**src/rtl/lzw_reverse_deframer.sv**
```systemverilog
// Receive deframer: parses GMII frames into 14-bit LZW codes and flags each frame good or bad.
// Define LZW_DEFRAME_CHK_EN to verify the trailing XOR checksum byte.
`timescale 1ns/1ps
module lzw_reverse_deframer #(
  parameter int PRE_MIN   = 5,
  parameter int MAX_CODES = 736
) (
  input  logic        I_sys_clk,
  input  logic        I_sys_rst,
  input  logic [7:0]  I_gmii_rxd,
  input  logic        I_gmii_rxdv,
  input  logic        I_gmii_rxerr,
  output logic [13:0] O_compress_data,
  output logic        O_compress_data_en,
  output logic        O_frame_sop,
  output logic        O_frame_eop,
  output logic        O_frame_err,
  output logic [15:0] O_good_cnt,
  output logic [15:0] O_bad_cnt
);

  typedef enum logic [3:0] {
    IDLE, PRE, LEN_H, LEN_L, CODE_H, CODE_L, CHK, TAIL, DROP
  } state_t;

  localparam logic [3:0]  PRE_MIN_C   = 4'(PRE_MIN);
  localparam logic [15:0] MAX_CODES_C = 16'(MAX_CODES);

  state_t      state;
  logic [3:0]  pre_cnt;
  logic [7:0]  len_hi;
  logic [5:0]  code_hi;
  logic [15:0] remaining;
  logic        err;
  logic        first_code;
  logic        armed;
  logic [15:0] good_cnt;
  logic [15:0] bad_cnt;
  logic [15:0] len_word;
  logic        err_in;
  logic        in_body;
  logic        chk_bad;

  assign len_word   = {len_hi, I_gmii_rxd};
  assign err_in     = err | I_gmii_rxerr;
  assign in_body    = (state inside {LEN_H, LEN_L, CODE_H, CODE_L, CHK});
  assign O_good_cnt = good_cnt;
  assign O_bad_cnt  = bad_cnt;

  function automatic logic [15:0] sat_inc(input logic [15:0] v);
    return (v == 16'hFFFF) ? v : v + 16'd1;
  endfunction

`ifdef LZW_DEFRAME_CHK_EN
  logic [7:0] chk_acc;

  // Running XOR of every byte from LEN_H through the last code byte
  always_ff @(posedge I_sys_clk) begin
    if (I_sys_rst)
      chk_acc <= '0;
    else if (state == LEN_H)
      chk_acc <= I_gmii_rxd;
    else if (state inside {LEN_L, CODE_H, CODE_L})
      chk_acc <= chk_acc ^ I_gmii_rxd;
  end

  assign chk_bad = (chk_acc != I_gmii_rxd);
`else
  assign chk_bad = 1'b0;
`endif

  always_ff @(posedge I_sys_clk) begin
    if (I_sys_rst) begin
      state              <= IDLE;
      pre_cnt            <= '0;
      len_hi             <= '0;
      code_hi            <= '0;
      remaining          <= '0;
      err                <= 1'b0;
      first_code         <= 1'b0;
      armed              <= 1'b0;
      good_cnt           <= '0;
      bad_cnt            <= '0;
      O_compress_data    <= '0;
      O_compress_data_en <= 1'b0;
      O_frame_sop        <= 1'b0;
      O_frame_eop        <= 1'b0;
      O_frame_err        <= 1'b0;
    end else begin
      O_compress_data_en <= 1'b0;
      O_frame_sop        <= 1'b0;
      O_frame_eop        <= 1'b0;
      O_frame_err        <= 1'b0;
      // A frame already in progress when reset lifted must not be picked up mid-way
      if (!I_gmii_rxdv)
        armed <= 1'b1;

      if (in_body && !I_gmii_rxdv) begin
        O_frame_eop <= 1'b1;
        O_frame_err <= 1'b1;
        bad_cnt     <= sat_inc(bad_cnt);
        state       <= IDLE;
      end else begin
        case (state)
          IDLE: begin
            if (I_gmii_rxdv) begin
              if (armed && I_gmii_rxd == 8'h55) begin
                state   <= PRE;
                pre_cnt <= 4'd1;
              end else begin
                state <= DROP;
              end
            end
          end
          PRE: begin
            if (!I_gmii_rxdv) begin
              state <= IDLE;
            end else if (I_gmii_rxd == 8'h55) begin
              if (pre_cnt != 4'hF)
                pre_cnt <= pre_cnt + 4'd1;
            end else if (I_gmii_rxd == 8'hD5 && pre_cnt >= PRE_MIN_C) begin
              state      <= LEN_H;
              err        <= 1'b0;
              first_code <= 1'b1;
            end else begin
              state <= DROP;
            end
          end
          LEN_H: begin
            len_hi <= I_gmii_rxd;
            err    <= err_in;
            state  <= LEN_L;
          end
          LEN_L: begin
            if (len_word == 16'd0 || len_word > MAX_CODES_C) begin
              O_frame_eop <= 1'b1;
              O_frame_err <= 1'b1;
              bad_cnt     <= sat_inc(bad_cnt);
              state       <= DROP;
            end else begin
              remaining <= len_word;
              err       <= err_in;
              state     <= CODE_H;
            end
          end
          CODE_H: begin
            code_hi <= I_gmii_rxd[5:0];
            err     <= err_in | (I_gmii_rxd[7:6] != 2'b00);
            state   <= CODE_L;
          end
          CODE_L: begin
            O_compress_data    <= {code_hi, I_gmii_rxd};
            O_compress_data_en <= 1'b1;
            O_frame_sop        <= first_code;
            first_code         <= 1'b0;
            err                <= err_in;
            remaining          <= remaining - 16'd1;
            state              <= (remaining == 16'd1) ? CHK : CODE_H;
          end
          CHK: begin
            err   <= err_in | chk_bad;
            state <= TAIL;
          end
          TAIL: begin
            if (I_gmii_rxdv) begin
              err <= 1'b1;
            end else begin
              O_frame_eop <= 1'b1;
              O_frame_err <= err_in;
              if (err_in)
                bad_cnt <= sat_inc(bad_cnt);
              else
                good_cnt <= sat_inc(good_cnt);
              state <= IDLE;
            end
          end
          DROP: begin
            if (!I_gmii_rxdv)
              state <= IDLE;
          end
          default: state <= IDLE;
        endcase
      end
    end
  end

endmodule

```
**config.mk**
```make
export PLATFORM = asap7
export DESIGN_NAME = lzw_reverse_deframer
export DESIGN_NICKNAME = d
export VERILOG_FILES = /design/src/rtl/lzw_reverse_deframer.sv
export SDC_FILE = /design/constraint.sdc
export NUM_CORES = 1
export LEC_CHECK = 0
export ABC_CLOCK_PERIOD_IN_PS = 655
export BUFFER_PORTS_ARGS = -buffer_cell BUFx2_ASAP7_75t_R
export CORE_MARGIN = 1.5
export CORE_UTILIZATION = 55
export CORNER = WC
export DETAILED_ROUTE_END_ITERATION = 10
export MAX_ROUTING_LAYER = M5
export PLACE_DENSITY_LB_ADDON = 0.3
export SETUP_SLACK_MARGIN = 2.0
export SYNTH_ARGS = -nofsm -noshare
export SYNTH_HDL_FRONTEND = slang
export SYNTH_SLANG_ARGS = --single-unit
```
**constraint.sdc**
```tcl
# times in ps, capacitances in fF
create_clock -name I_sys_clk -period 655 [get_ports I_sys_clk]
set_clock_uncertainty 15 [all_clocks]
set_input_delay 131 -clock I_sys_clk [delete_from_list [all_inputs] [get_ports I_sys_clk]]
set_output_delay 131 -clock I_sys_clk [all_outputs]
set_load 2 [all_outputs]
```
# Yosys cells after proc, flatten, opt, wreduce, memory -nomap -nowiden
# Index checks and enable logic that the tools add are counted.
[classes]
add_sub_neg = 4
order_cmp = 2
eq_ne = 28
mux = 41
n_bitwise = 7
reduce_logical = 28
[ops]
columns = ["operator", "n"]
rows = [
  ["$mux W16", 6],
  ["$pmux W16 S2", 2],
  ["$mux W4", 12],
  ["$add A16 B1 Y16 const B", 2],
  ["$eq A16 B16 Y1 const B", 2],
  ["$pmux W4 S8", 1],
  ["$ne A2 B2 Y1 const B", 10],
  ["$eq A16 B1 Y1 const B", 1],
  ["$eq A4 B3 Y1 const B", 4],
  ["$gt A16 B10 Y1 const B", 1],
  ["$logic_not A16 Y1", 1],
  ["$sub A16 B1 Y16 const B", 1],
  ["$mux W1", 14],
  ["$reduce_and A7 Y1", 2],
  ["$reduce_and A5 Y1", 2],
  ["$reduce_bool A5 Y1", 2],
  ["$ne A3 B3 Y1 const B", 3],
  ["$eq A4 B2 Y1 const B", 2],
  ["$eq A8 B7 Y1 const B", 1],
  ["$eq A8 B8 Y1 const B", 1],
  ["$pmux W4 S2", 1],
  ["$reduce_bool A2 Y1", 4],
  ["$pmux W1 S2", 3],
  ["$reduce_and A2 Y1", 3],
  ["other kinds (19)", 29],
]
[word_totals]
ff_bits = 91
in_bits = 12

# Logic depth before layout (Yosys ltp)
# Gate-level depths: netlist of the first run.
[depth]
ltp_word = 6
ltp_mapped = 9

# Worst setup path after synthesis of the first run
# No wires, ideal clock.
[synth_path]
path_type = "input to register"
startpoint = "input port I_gmii_rxd[4]"
endpoint = "register bad_cnt[1] (netlist: O_bad_cnt[1])"
arrival_time_ps = 476.0
required_time_ps = 610.8
setup_slack_ps = 134.8
cell_stages = 7
path_cell_list = "OR5x1 > AND4x1 > AOI211x1 > AOI211x1 > BUFx6f > NAND2x1 > AND3x2"
[synth_between]
elab_chain_len = 4
[synth_rtl]
columns = ["element", "line_no", "rtl"]
rows = [
  ["start, declared", "10", "input logic [7:0] I_gmii_rxd,"],
  ["$gt A16 B10 Y1 or $logic_not A16 Y1 (tied branches)", "135", "if (len_word == 16'd0 || len_word > MAX_CODES_C) begin"],
  ["$logic_or A1 B1 Y1 (*)", "135", ""],
  ["$ne A3 B1 Y1 (no line) (*)", "n/a", ""],
  ["$reduce_and A4 Y1 (no line) (*)", "n/a", ""],
  ["end signal, assigned", "101", "bad_cnt <= sat_inc(bad_cnt);"],
  ["end signal, assigned", "138", "bad_cnt <= sat_inc(bad_cnt);"],
  ["end signal, assigned", "171", "bad_cnt <= sat_inc(bad_cnt);"],
  ["end, declared", "38", "logic [15:0] bad_cnt;"],
]
# Mark *: on every way between the ends. The rest lies on a longest branch, timed or not.
# A chain may end at the register's enable or synchronous reset.

# Final worst setup path of the first run
[layout_path]
startpoint = "register state[1]"
endpoint = "register bad_cnt[1] (netlist: O_bad_cnt[1])"
[layout_between]
elab_chain_len = 5
[layout_rtl]
columns = ["element", "line_no", "rtl"]
rows = [
  ["start, declared", "29", "state_t state;"],
  ["start signal, assigned", "158", "state <= (remaining == 16'd1) ? CHK : CODE_H;"],
  ["$eq A4 B2 Y1 (tied with other cells)", "46", "assign in_body = (state inside {LEN_H, LEN_L, CODE_H, CODE_L, CHK});"],
  ["$reduce_bool A5 Y1", "46", ""],
  ["$logic_and A1 B1 Y1", "98", "if (in_body && !I_gmii_rxdv) begin"],
  ["$ne A3 B1 Y1 (no line) (tied with other cells)", "n/a", ""],
  ["$reduce_and A4 Y1 (no line)", "n/a", ""],
]
# Several ways; a longest one is shown, not always the timed one.

==> results of run 1 <==
[area by class of cell]
| cell class | count | area [um2] |
|---|---|---|
| fillers | 684 | 52.9 |
| multi-input cells | 365 | 38.3 |
| flip-flops and latches | 91 | 26.5 |
| repair buffers | 78 | 5.88 |
| inverters | 75 | 3.30 |
| well taps | 84 | 2.45 |
| clock buffers | 15 | 1.75 |
[cell families after synthesis]
logic type	count (synthesis)	synth area share, %
xor+xnor	7	1.54
buf+inv	148	12.1
compound gates	148	23.3
flops	91	36.0
simple gates	210	27.1
[how the worst min path moves through the flow]
stage | cells past startpoint | endpoint | slack (ps)
after floorplan | 1 | O_good_cnt[15] | 66
after global placement | 1 | O_good_cnt[15] | 69
after detailed placement | 1 | O_good_cnt[15] | 73
after CTS | 1 | O_good_cnt[15] | 72
after global routing | 2 | O_compress_data[3] | 71
final | 1 | O_good_cnt[15] | 73
[critical path, cell delays in order (launching register included)]
cell and delay, ps:
DFFHQNx1_ASAP7_75t_R 126, BUFx2_ASAP7_75t_R 65, OR4x1_ASAP7_75t_R 72, OA211x2_ASAP7_75t_R 76
AOI211x1_ASAP7_75t_R 60, BUFx3_ASAP7_75t_R 65, AO21x1_ASAP7_75t_R 36, AND3x2_ASAP7_75t_R 40
[flip-flops by register name, summed over array words and instances, names as in the netlist, 4 cells and up]
name / count
code_hi: 6
remaining: 16
O_bad_cnt: 16
O_compress_data: 14
O_good_cnt: 16
pre_cnt: 4
state: 4
len_hi: 8
[metrics by stage]
stage | instance area, um2 | power, W
after global routing | 78.2 | 0.000235
final | 78.2 | 0.000229
after detailed placement | 76.4 | 0.000156
after CTS | 78.2 | 0.000230
after global placement | 76.4 | 0.000156
after floorplan | 73.7 | 0.000154
[cell usage after synthesis (all sizes together)]
cell / instances / area share [%]
AOI221: 2 / 0.55
AO33: 2 / 0.40
INV: 75 / 4.4
NOR2: 20 / 2.4
AO31: 1 / 0.32
OR4: 19 / 2.6
AOI211: 11 / 2.6
AO211: 2 / 0.63
AO221: 2 / 0.40
OA211: 39 / 6.2
OAI21: 13 / 2.1
DFFHQN: 91 / 36
AND3: 35 / 4.2
AND4: 22 / 3.0
OA21: 18 / 2.5
AND5: 8 / 1.5
NOR3: 4 / 0.87
AO32: 3 / 0.47
AO22: 4 / 0.71
OR2: 9 / 1.1
NAND2: 43 / 5.1
XNOR2: 7 / 1.5
AOI21: 11 / 1.7
AO21: 40 / 4.7
AND2: 22 / 2.7
BUF: 73 / 7.6
OR3: 21 / 2.5
OR5: 7 / 1.1
[where the power goes]
group          switching [W]   total, W  internal, W
sequential       0.000000795   0.000131     0.000130
clock              0.0000409  0.0000779    0.0000370
combinational      0.0000123  0.0000201   0.00000698
[metal layers]
metal | wire (um) | up-vias | GRT usage [%]
M1 | - | 2108 | -
M2 | 576 | 2874 | 19.0
M3 | 683 | 311 | 15.9
M4 | 129 | 42 | 2.48
M5 | 36 | 0 | 2.24
M6 | 0 | 0 | -
M7 | 0 | - | -
==> impl_summary.log, run 1 <==
[metrics] die boundary width: 14.6 um
[metrics] slack of the worst reg-to-reg path: 78 ps
[metrics] commonest cells after routing, fill and taps aside: DFFHQNx1_ASAP7_75t_R (91), INVx1_ASAP7_75t_R (74), BUFx2_ASAP7_75t_R (74)
[metrics] die outline area: ~210 um2
[metrics] CP Launch Point: state[1]
[metrics] worst max-slew margin expressed relative to the limit: 32.0%
[metrics] Min-Delay Path Class: flop to flop
[metrics] category of the worst setup path launch point: flop
[metrics] starting DRC count in detailed routing: 163
[metrics] highest attainable clock frequency: 1730 MHz
[metrics] global route total overflow: 0
[metrics] number of slew-limit violations in the final report: 0
[metrics] length in cells of the worst reg-to-reg path: 7
[metrics] critical path data required time: 715 ps
[metrics] syn nets: 616
[metrics] run status: completed
[metrics] total track usage: a little over a tenth
[metrics] post-placement setup slack: 84.6 ps
[metrics] root buffer selected by CTS: BUFx4_ASAP7_75t_R
[metrics] share of synthesized area occupied by flip-flops and latches: 36.0%
[metrics] via count of the first global-routing pass: 4,845
[metrics] global-route wire length before repair: about 2.3 mm
[metrics] RSZ-0062 raised after global routing: false
[metrics] number of top-level design ports: 62
[metrics] worst reg2reg path endpoint: O_bad_cnt[1]
[metrics] capture point of the critical path: O_bad_cnt[1]
[metrics] DRC viols: 0
[metrics] half-perimeter wire length after detailed placement: 1.05 mm
[metrics] Core Box Area: 131 um2
[metrics] Port Buffer Count: 61
[metrics] Clock Pin Slew Worst Setup and Hold Paths: 37 ps
[metrics] quantity of gates resized following cts: 0
[metrics] number of distinct library cells after synthesis: 35
[metrics] post-placement cell count: a little under 700
[metrics] element type at the critical path end: flop
[metrics] final count of negative-setup-slack endpoints: 0
[metrics] routability congestion estimate from global placement: 0.608
[metrics] initial core utilization: 56.3%
[metrics] sum of negative setup slack: 0 ps
[metrics] arrival time of data at the critical path endpoint: 637 ps
[metrics] share of the clock period used by the worst path: 88.1%
[metrics] leakage power summed over all cells: 1080 nW
[metrics] source of the worst register-to-register timing path: state[1]
[metrics] wire per inst: around 2.0 um
[metrics] number of vias per cell after detailed routing: 7.54
[metrics] final hold vios: 0
[metrics] post-synth design cell area: 73.7 um2
[metrics] number of setup buffers added after CTS: 0
[metrics] fraction of layout cells with a size suffix above 1: 31.6%
[metrics] actual transition at the worst max-transition pin: 218 ps
[metrics] Area Growth Syn to Fin: 6.05%
[metrics] slack of the critical path: 77.9 ps
[metrics] post-synthesis sequential element count: 91
[metrics] startpoint of the worst hold path: O_good_cnt[15]
[metrics] maximum root-to-sink buffer count: 2
[metrics] total via count after detailed routing: around 5,300
[metrics] final standard cell utilization of the core: 59.7%
[metrics] number of non-filler instances in the completed layout: 708
[metrics] cts bufs inserted: 9
[metrics] clock insertion delay at the later pin of the skew report: 95 ps
[metrics] number of iterations in the first detailed-routing pass: 4
[metrics] largest net degree at the start of global routing: 28
[metrics] CP Max Fanout: 10
[metrics] Die Y-Extent: 14.6 um
[metrics] Period minus WS final: 577 ps
[metrics] most common library cell in the layout ignoring fill and taps: DFFHQNx1_ASAP7_75t_R
[metrics] worst vdd ir: 1.46 mV
[metrics] diode insertion count for antenna repair: 0
[metrics] worst setup path class: flop to flop
[metrics] post-synthesis instance total: between 600 and 700
[metrics] hold buffer count at CTS: 0
[metrics] final hold slack: 72.8 ps
[metrics] Yosys Warn Count: 1
[metrics] pwr/cell area: between 2000 and 3000 nW/um2
[metrics] Avg Cell Area, Syn: 0.122 um2
[metrics] max-cap check violation count: 0
[metrics] deepest level of the CTS H-tree: 3
[metrics] number of rows created at floorplan: 42
[metrics] antenna violation net count after detailed routing: 0
[metrics] clock tree from TritonCTS: built
[metrics] NumNets Final: 632
[metrics] number of sinks on the clock net: around 90
[metrics] aggregate routed wire length: roughly 1.4 mm
(Power assumes the default switching activity.)
==> run 2, diff against run 1 <==
Settings changed: ABC_AREA from default to 1, BUFFER_PORTS_ARGS -buffer_cell BUFx2_ASAP7_75t_R to -buffer_cell BUFx4_ASAP7_75t_R.
==> run 2 against run 1 <==
Against the previous run:
- via count rose by 4.0%
- die area grew 12%
- cell count is 20% higher
- core utilization up 1.6 points
- largest power group unchanged
- sequential power hardly changed
- sequential cell count did not move
- largest cell class unchanged
- clock power is 8.1% higher
- total power rose by 7.8%
- non-clock buffer count down 6
- final area increased by 18%
==> impl_summary.log, run 2 <==
[metrics] run status: completed
[metrics] global route total overflow: 0
[metrics] starting DRC count in detailed routing: between 70 and 80
[metrics] syn nets: 740
[metrics] number of distinct library cells after synthesis: 27
[metrics] Clock Pin Slew Worst Setup and Hold Paths: 38 ps
[metrics] die outline area: 237 um2
[metrics] number of iterations in the first detailed-routing pass: 3
[metrics] adder-cell area share of the yosys netlist: 0%
[metrics] number of slew-limit violations in the final report: 0
[metrics] total track usage: 10.0%
[metrics] global-route wire length before repair: 2.47 mm
[metrics] sum of negative setup slack: 0 ps
[metrics] die boundary width: between 15 and 20 um
[metrics] ranking of synthesized cells by area: DFFHQNx1_ASAP7_75t_R (31%), NAND2x1_ASAP7_75t_R (13%), NOR2x1_ASAP7_75t_R (8.6%)
[metrics] post-synthesis instance total: 728
[metrics] worst stage delay on the critical path: 117 ps
[metrics] hold buffer count at CTS: 0
[metrics] final hold vios: 0
[metrics] Post-synth ARST share: 0%
[metrics] via count of the first global-routing pass: 5,372
[metrics] most common library cell in the layout ignoring fill and taps: NAND2x1_ASAP7_75t_R
[metrics] worst setup path class: flop to flop
[metrics] pwr/cell area: roughly 2700 nW/um2
[metrics] maximum root-to-sink buffer count: 2
[metrics] dominant combinational cell family by area after synthesis: simple AND/OR/NAND/NOR gates
[metrics] RSZ-0062 raised after global routing: false
[metrics] highest attainable clock frequency: 1790 MHz
[metrics] category of the worst setup path launch point: flop
[metrics] worst vdd ir: 1.37 mV
[metrics] largest net degree at the start of global routing: 34
[metrics] Port Buffer Count: 61
[metrics] total via count after detailed routing: 5,549
[metrics] number of rows created at floorplan: 45
[metrics] Area Growth Syn to Fin: 8.99%
[metrics] biggest area consumer among synthesized cells: DFFHQNx1_ASAP7_75t_R
[metrics] number of top-level design ports: 62
[metrics] clock insertion delay at the later pin of the skew report: 97 ps
[metrics] Avg Cell Area, Syn: 0.116 um2
[metrics] number of vias per cell after detailed routing: about 6.5
[metrics] Core Box Area: 150 um2
[metrics] final count of negative-setup-slack endpoints: 0
[metrics] diode insertion count for antenna repair: 0
[metrics] cts bufs inserted: 9
[metrics] clock tree from TritonCTS: built
[metrics] aggregate routed wire length: 1.48 mm
[metrics] worst path cell trace: INVx1 > AND3x1 > AND2x4 > NOR2x1 > INVx1 > NAND3x1 > BUFx2 > AND2x2 > NOR2x1
[metrics] initial core utilization: 56.2%
[metrics] most instantiated cells after synthesis: NAND2x1_ASAP7_75t_R (129), INVx1_ASAP7_75t_R (114), DFFHQNx1_ASAP7_75t_R (91)
[metrics] leakage power summed over all cells: roughly 1300 nW
[metrics] Period minus WS final: 558 ps
[metrics] cell at the slowest stage of the critical path: DFFHQNx1_ASAP7_75t_R
[metrics] number of setup buffers added after CTS: 0
[metrics] antenna violation net count after detailed routing: 0
[metrics] fraction of layout cells with a size suffix above 1: 23.3%
[metrics] share of synthesized area occupied by flip-flops and latches: around a third
[metrics] xor/xnor cell area share of the yosys netlist: 4.56%
[metrics] Die Y-Extent: roughly 15 um
[metrics] fraction of post-synthesis cell area in the top cell type by area: roughly a third
[metrics] CP Max Fanout: 20
[metrics] DRC viols: 0
[metrics] final hold slack: about 63 ps
[metrics] number of sinks on the clock net: 91
[metrics] max-cap check violation count: 0
[metrics] commonest cells after routing, fill and taps aside: NAND2x1_ASAP7_75t_R (129), INVx1_ASAP7_75t_R (113), DFFHQNx1_ASAP7_75t_R (91)
[metrics] share of the clock period used by the worst path: 85.2%
[metrics] Yosys Warn Count: 1
[metrics] element type at the critical path end: flop
[metrics] deepest level of the CTS H-tree: 3
[metrics] arrival time of data at the critical path endpoint: 617 ps
[metrics] post-synthesis sequential element count: 91
[metrics] Compound-Gate Fraction of Synth Area: 21.8%
[metrics] actual transition at the worst max-transition pin: 208 ps
[metrics] NumNets Final: 769
[metrics] root buffer selected by CTS: BUFx4_ASAP7_75t_R
[metrics] half-perimeter wire length after detailed placement: roughly 1.1 mm
[metrics] worst max-slew margin expressed relative to the limit: 35.1%
[metrics] final standard cell utilization of the core: 61.3%
[metrics] post-synth design cell area: 84.5 um2
[metrics] quantity of gates resized following cts: 0
[metrics] critical path data required time: 715 ps
[metrics] most used standard cell by instance count after synthesis: NAND2x1_ASAP7_75t_R
[metrics] simple logic cell fraction of the synthesized area: 31.2%
[metrics] wire per inst: 1.74 um
[metrics] routability congestion estimate from global placement: approximately 0.57
[metrics] number of non-filler instances in the completed layout: 851
[metrics] flip-flop cell with the highest count after synthesis: DFFHQNx1_ASAP7_75t_R
[metrics] post-placement cell count: ~840
[metrics] Min-Delay Path Class: flop to flop
run 2: cell types whose count changed in the layout (fill, tap and decap cells not counted), moves of 23 or more:
cell / delta
OAI21x1_ASAP7_75t_R: +32
AO21x1_ASAP7_75t_R: -23
XOR2x2_ASAP7_75t_R: +24
BUFx2_ASAP7_75t_R: -64
NOR2x1_ASAP7_75t_R: +63
INVx1_ASAP7_75t_R: +39
BUFx4_ASAP7_75t_R: +61
AOI21x1_ASAP7_75t_R: +47
NAND2x1_ASAP7_75t_R: +86
run 2: critical path: cells and delay by family, from the launching register on:
kind	cells	cell delay, ps
and+or+nand+nor	6	257
buffers and inverters	3	143
DFF	1	117
run 2: routing by layer:
metal	routed length, um	GRT usage (%)
M7	0	-
M6	0	-
M5	62	3.11
M4	69	1.57
M3	763	15.9
M2	587	16.8
run 2: cell type report:
cell class	instances	area (um2)
Fill cell	825	58.2
Multi-Input combinational cell	465	48.7
Sequential cell	91	26.5
Timing Repair Buffer	72	7.09
Inverter	118	5.23
Tap cell	90	2.62
Clock buffer	13	1.75
Clock inverter	2	0.175
run 2: worst paths after layout:
check	cells after the start	slack (ps)	start	endpoint
worst max-delay path	9	97	state[0]	remaining[2]
worst min-delay path	1	63	O_good_cnt[15]	O_good_cnt[15]
worst max register to register	9	97	state[0]	remaining[2]
worst min register to register	1	63	O_good_cnt[15]	O_good_cnt[15]
run 2: kinds of logic after synthesis:
kind of cell,Yosys count
xor gates and xnor gates,24
DFF,91
AOI/OAI and AO/OA,161
and+or+nand+nor,280
buffers and inverters,172
run 2: report_power, final:
group	internal, W	leakage [nW]	switching, W
clock	0.0000409	34.7	0.0000432
sequential	0.000132	229	0.00000225
combinational	0.00000974	1010	0.0000179
run 2: per-stage QoR:
stage / power [W] / setup slack, ps / cell area [um2]
final: 0.000247 / 97.2 / 92.1
after global routing: 0.000254 / 75.3 / 92.1
after global placement: 0.000168 / 97.9 / 90.2
after floorplan: 0.000164 / 116 / 84.5
after detailed placement: 0.000168 / 88.1 / 90.2
after CTS: 0.000248 / 104 / 92.1
==> run 3, diff against run 2 <==
Settings changed: ABC_CLOCK_PERIOD_IN_PS 655 to default, GPL_TIMING_DRIVEN from default to 0.
==> run 3 against run 2 <==
Against the previous run:
- first-iteration DRC count grew 56%
- highest routed layer unchanged
- die area is the same
- count of clock-buffer cells in the layout is the same
- sequential share of layout area shrank 0.95 points
- core utilization grew 2.1 points
- worst hold slack lost 7.9 ps
==> impl_summary.log, run 3 (synthesis gave the netlist of run 2 again) <==
[metrics] run status: completed
[metrics] Die Y-Extent: 15.4 um
[metrics] most common library cell in the layout ignoring fill and taps: NAND2x1_ASAP7_75t_R
[metrics] power spent charging and discharging nets: about 0.000067 W
[metrics] number of sinks on the clock net: 91
[metrics] number of vias per cell after detailed routing: 6.48
[metrics] number of rows created at floorplan: between 40 and 50
[metrics] worst path cell trace: INVx2 > NAND2x2 > NOR2x1 > NOR2x2 > NOR2x2 > NOR2x2 > INVx1 > AOI21x1 > NOR2x2 > BUFx6f > NAND2x1 > AOI21x1
[metrics] max-cap check violation count: 0
[metrics] initial core utilization: between 50 and 60%
[metrics] sum of negative setup slack: 0 ps
[metrics] switching part of the total: around a quarter
[metrics] area of all placed cells without fillers: 95.2 um2
[metrics] Min-Delay Path Class: input pin to flop
[metrics] cell-internal power: 0.000184 W
[metrics] number of slew-limit violations in the final report: 0
[metrics] CP Max Fanout: 10
[metrics] global route total overflow: 0
[metrics] part of the total power dissipated in sequential elements: 53.0%
[metrics] deepest level of the CTS H-tree: 3
[metrics] Clock Pin Slew Worst Setup and Hold Paths: 42 ps
[metrics] cell at the slowest stage of the critical path: DFFHQNx1_ASAP7_75t_R
[metrics] number of setup buffers added after CTS: 0
[metrics] hold buffer count at CTS: 0
[metrics] worst max-slew margin expressed relative to the limit: 46.0%
[metrics] M4 Routed Length: ~87 um
[metrics] via count of the first global-routing pass: ~5,600
[metrics] total track usage: 10.5%
[metrics] number of iterations in the first detailed-routing pass: 3
[metrics] category of the worst setup path launch point: flop
[metrics] portion of total power attributed to combinational logic: 11.6%
[metrics] M3 routed wirelength: 789 um
[metrics] highest attainable clock frequency: 1750 MHz
[metrics] RSZ-0062 raised after global routing: false
[metrics] arrival time of data at the critical path endpoint: 645 ps
[metrics] maximum root-to-sink buffer count: 2
[metrics] DRC viols: 0
[metrics] cts bufs inserted: 9
[metrics] most prevalent standard cell on the critical path: NOR2x2_ASAP7_75t_R
[metrics] Period minus WS final: approximately 570 ps
[metrics] worst vdd ir: 1.19 mV
[metrics] largest net degree at the start of global routing: 16
[metrics] routability congestion estimate from global placement: roughly 0.6
[metrics] portion of total power attributed to the clock network: 35.5%
[metrics] top routing layer used: M5
[metrics] pwr/cell area: 2660 nW/um2
[metrics] final count of negative-setup-slack endpoints: 0
[metrics] Area Growth Syn to Fin: 12.7%
[metrics] final hold vios: 0
[metrics] leakage power summed over all cells: 1370 nW
[metrics] total via count after detailed routing: just under 6,000
[metrics] clock tree from TritonCTS: built
[metrics] quantity of gates resized following cts: 0
[metrics] wire per inst: 1.73 um
[metrics] share of the clock period used by the worst path: 87.0%
[metrics] clock insertion delay at the later pin of the skew report: 97 ps
[metrics] top cell family by delay on the critical path: simple AND/OR/NAND/NOR gates
[metrics] critical path data required time: 730 ps
[metrics] commonest cells after routing, fill and taps aside: NAND2x1_ASAP7_75t_R (129), INVx1_ASAP7_75t_R (114), DFFHQNx1_ASAP7_75t_R (91)
[metrics] placed instance area: 93.1 um2
[metrics] diode insertion count for antenna repair: 0
[metrics] Core Box Area: 150 um2
[metrics] root buffer selected by CTS: BUFx4_ASAP7_75t_R
[metrics] worst setup path class: flop to flop
[metrics] starting DRC count in detailed routing: 111
[metrics] element type at the critical path end: flop
[metrics] fraction of layout cells with a size suffix above 1: 27.1%
[metrics] half-perimeter wire length after detailed placement: 1.22 mm
[metrics] aggregate routed wire length: 1.55 mm
[metrics] die outline area: 237 um2
[metrics] Port Buffer Count: just under 60
[metrics] global-route wire length before repair: 2.59 mm
[metrics] number of top-level design ports: a little over 60
[metrics] die boundary width: 15.4 um
[metrics] actual transition at the worst max-transition pin: 173 ps
[metrics] Buf/Inv on CP: 3
[metrics] number of filler instances in the final layout: approximately 800
[metrics] worst stage delay on the critical path: 110 ps
[metrics] antenna violation net count after detailed routing: 0
[metrics] NumNets Final: 810
[metrics] WL M2: 613 um
[metrics] final hold slack: around 55 ps
## run 3: stage by stage
stage | setup WS, ps | cells | power (W) | utilization (%)
floorplan | 116 | 728 | 0.000164 | -
global placement | 40.5 | 877 | 0.000168 | 62.0
detailed placement | 38.0 | 877 | 0.000169 | 62.0
CTS | 89.3 | 893 | 0.000254 | 63.4
global route | 67.9 | 893 | 0.000259 | 63.4
finish | 85.1 | 893 | 0.000253 | 63.4
## run 3: final cells by class
cell class | instances | area, um2 | area share [%]
flip-flops and latches | 91 | 26.5 | 27.9
multi-input cells | 465 | 48.7 | 51.1
inverters | 118 | 5.22 | 5.48
repair buffers | 59 | 6.02 | 6.32
clock inverters | 3 | 0.292 | 0.306
clock buffers | 13 | 1.79 | 1.88
well taps | 90 | 2.62 | 2.76
plain buffers | 54 | 4.05 | 4.26
## run 3: final timing paths
path,depth (start not counted),slack (ps),to,start
setup / recovery,12,85,O_bad_cnt[13],state[2]
hold / removal,2,55,O_frame_err,I_sys_rst
setup reg to reg,12,85,O_bad_cnt[13],state[2]
hold reg to reg,1,64,O_good_cnt[15],O_good_cnt[15]
## run 3: metal layers
metal / vias up / GRT usage [%]
M3: 217 / 16.8
M4: 49 / 1.83
M5: 0 / 2.79
M6: 0 / -
M1: 2400 / -
M7: - / -
M2: 3118 / 17.8
## run 3: power groups by stage
stage | Combinational (W) | Sequential [W] | Clock, W
2_1_floorplan | 0.0000245 | 0.000139 | 0
3_3_place_gp | 0.0000287 | 0.000140 | 0
3_5_place_dp | 0.0000292 | 0.000140 | 0
4_1_cts | 0.0000293 | 0.000134 | 0.0000907
5_1_grt | 0.0000308 | 0.000134 | 0.0000939
6_report | 0.0000292 | 0.000134 | 0.0000898
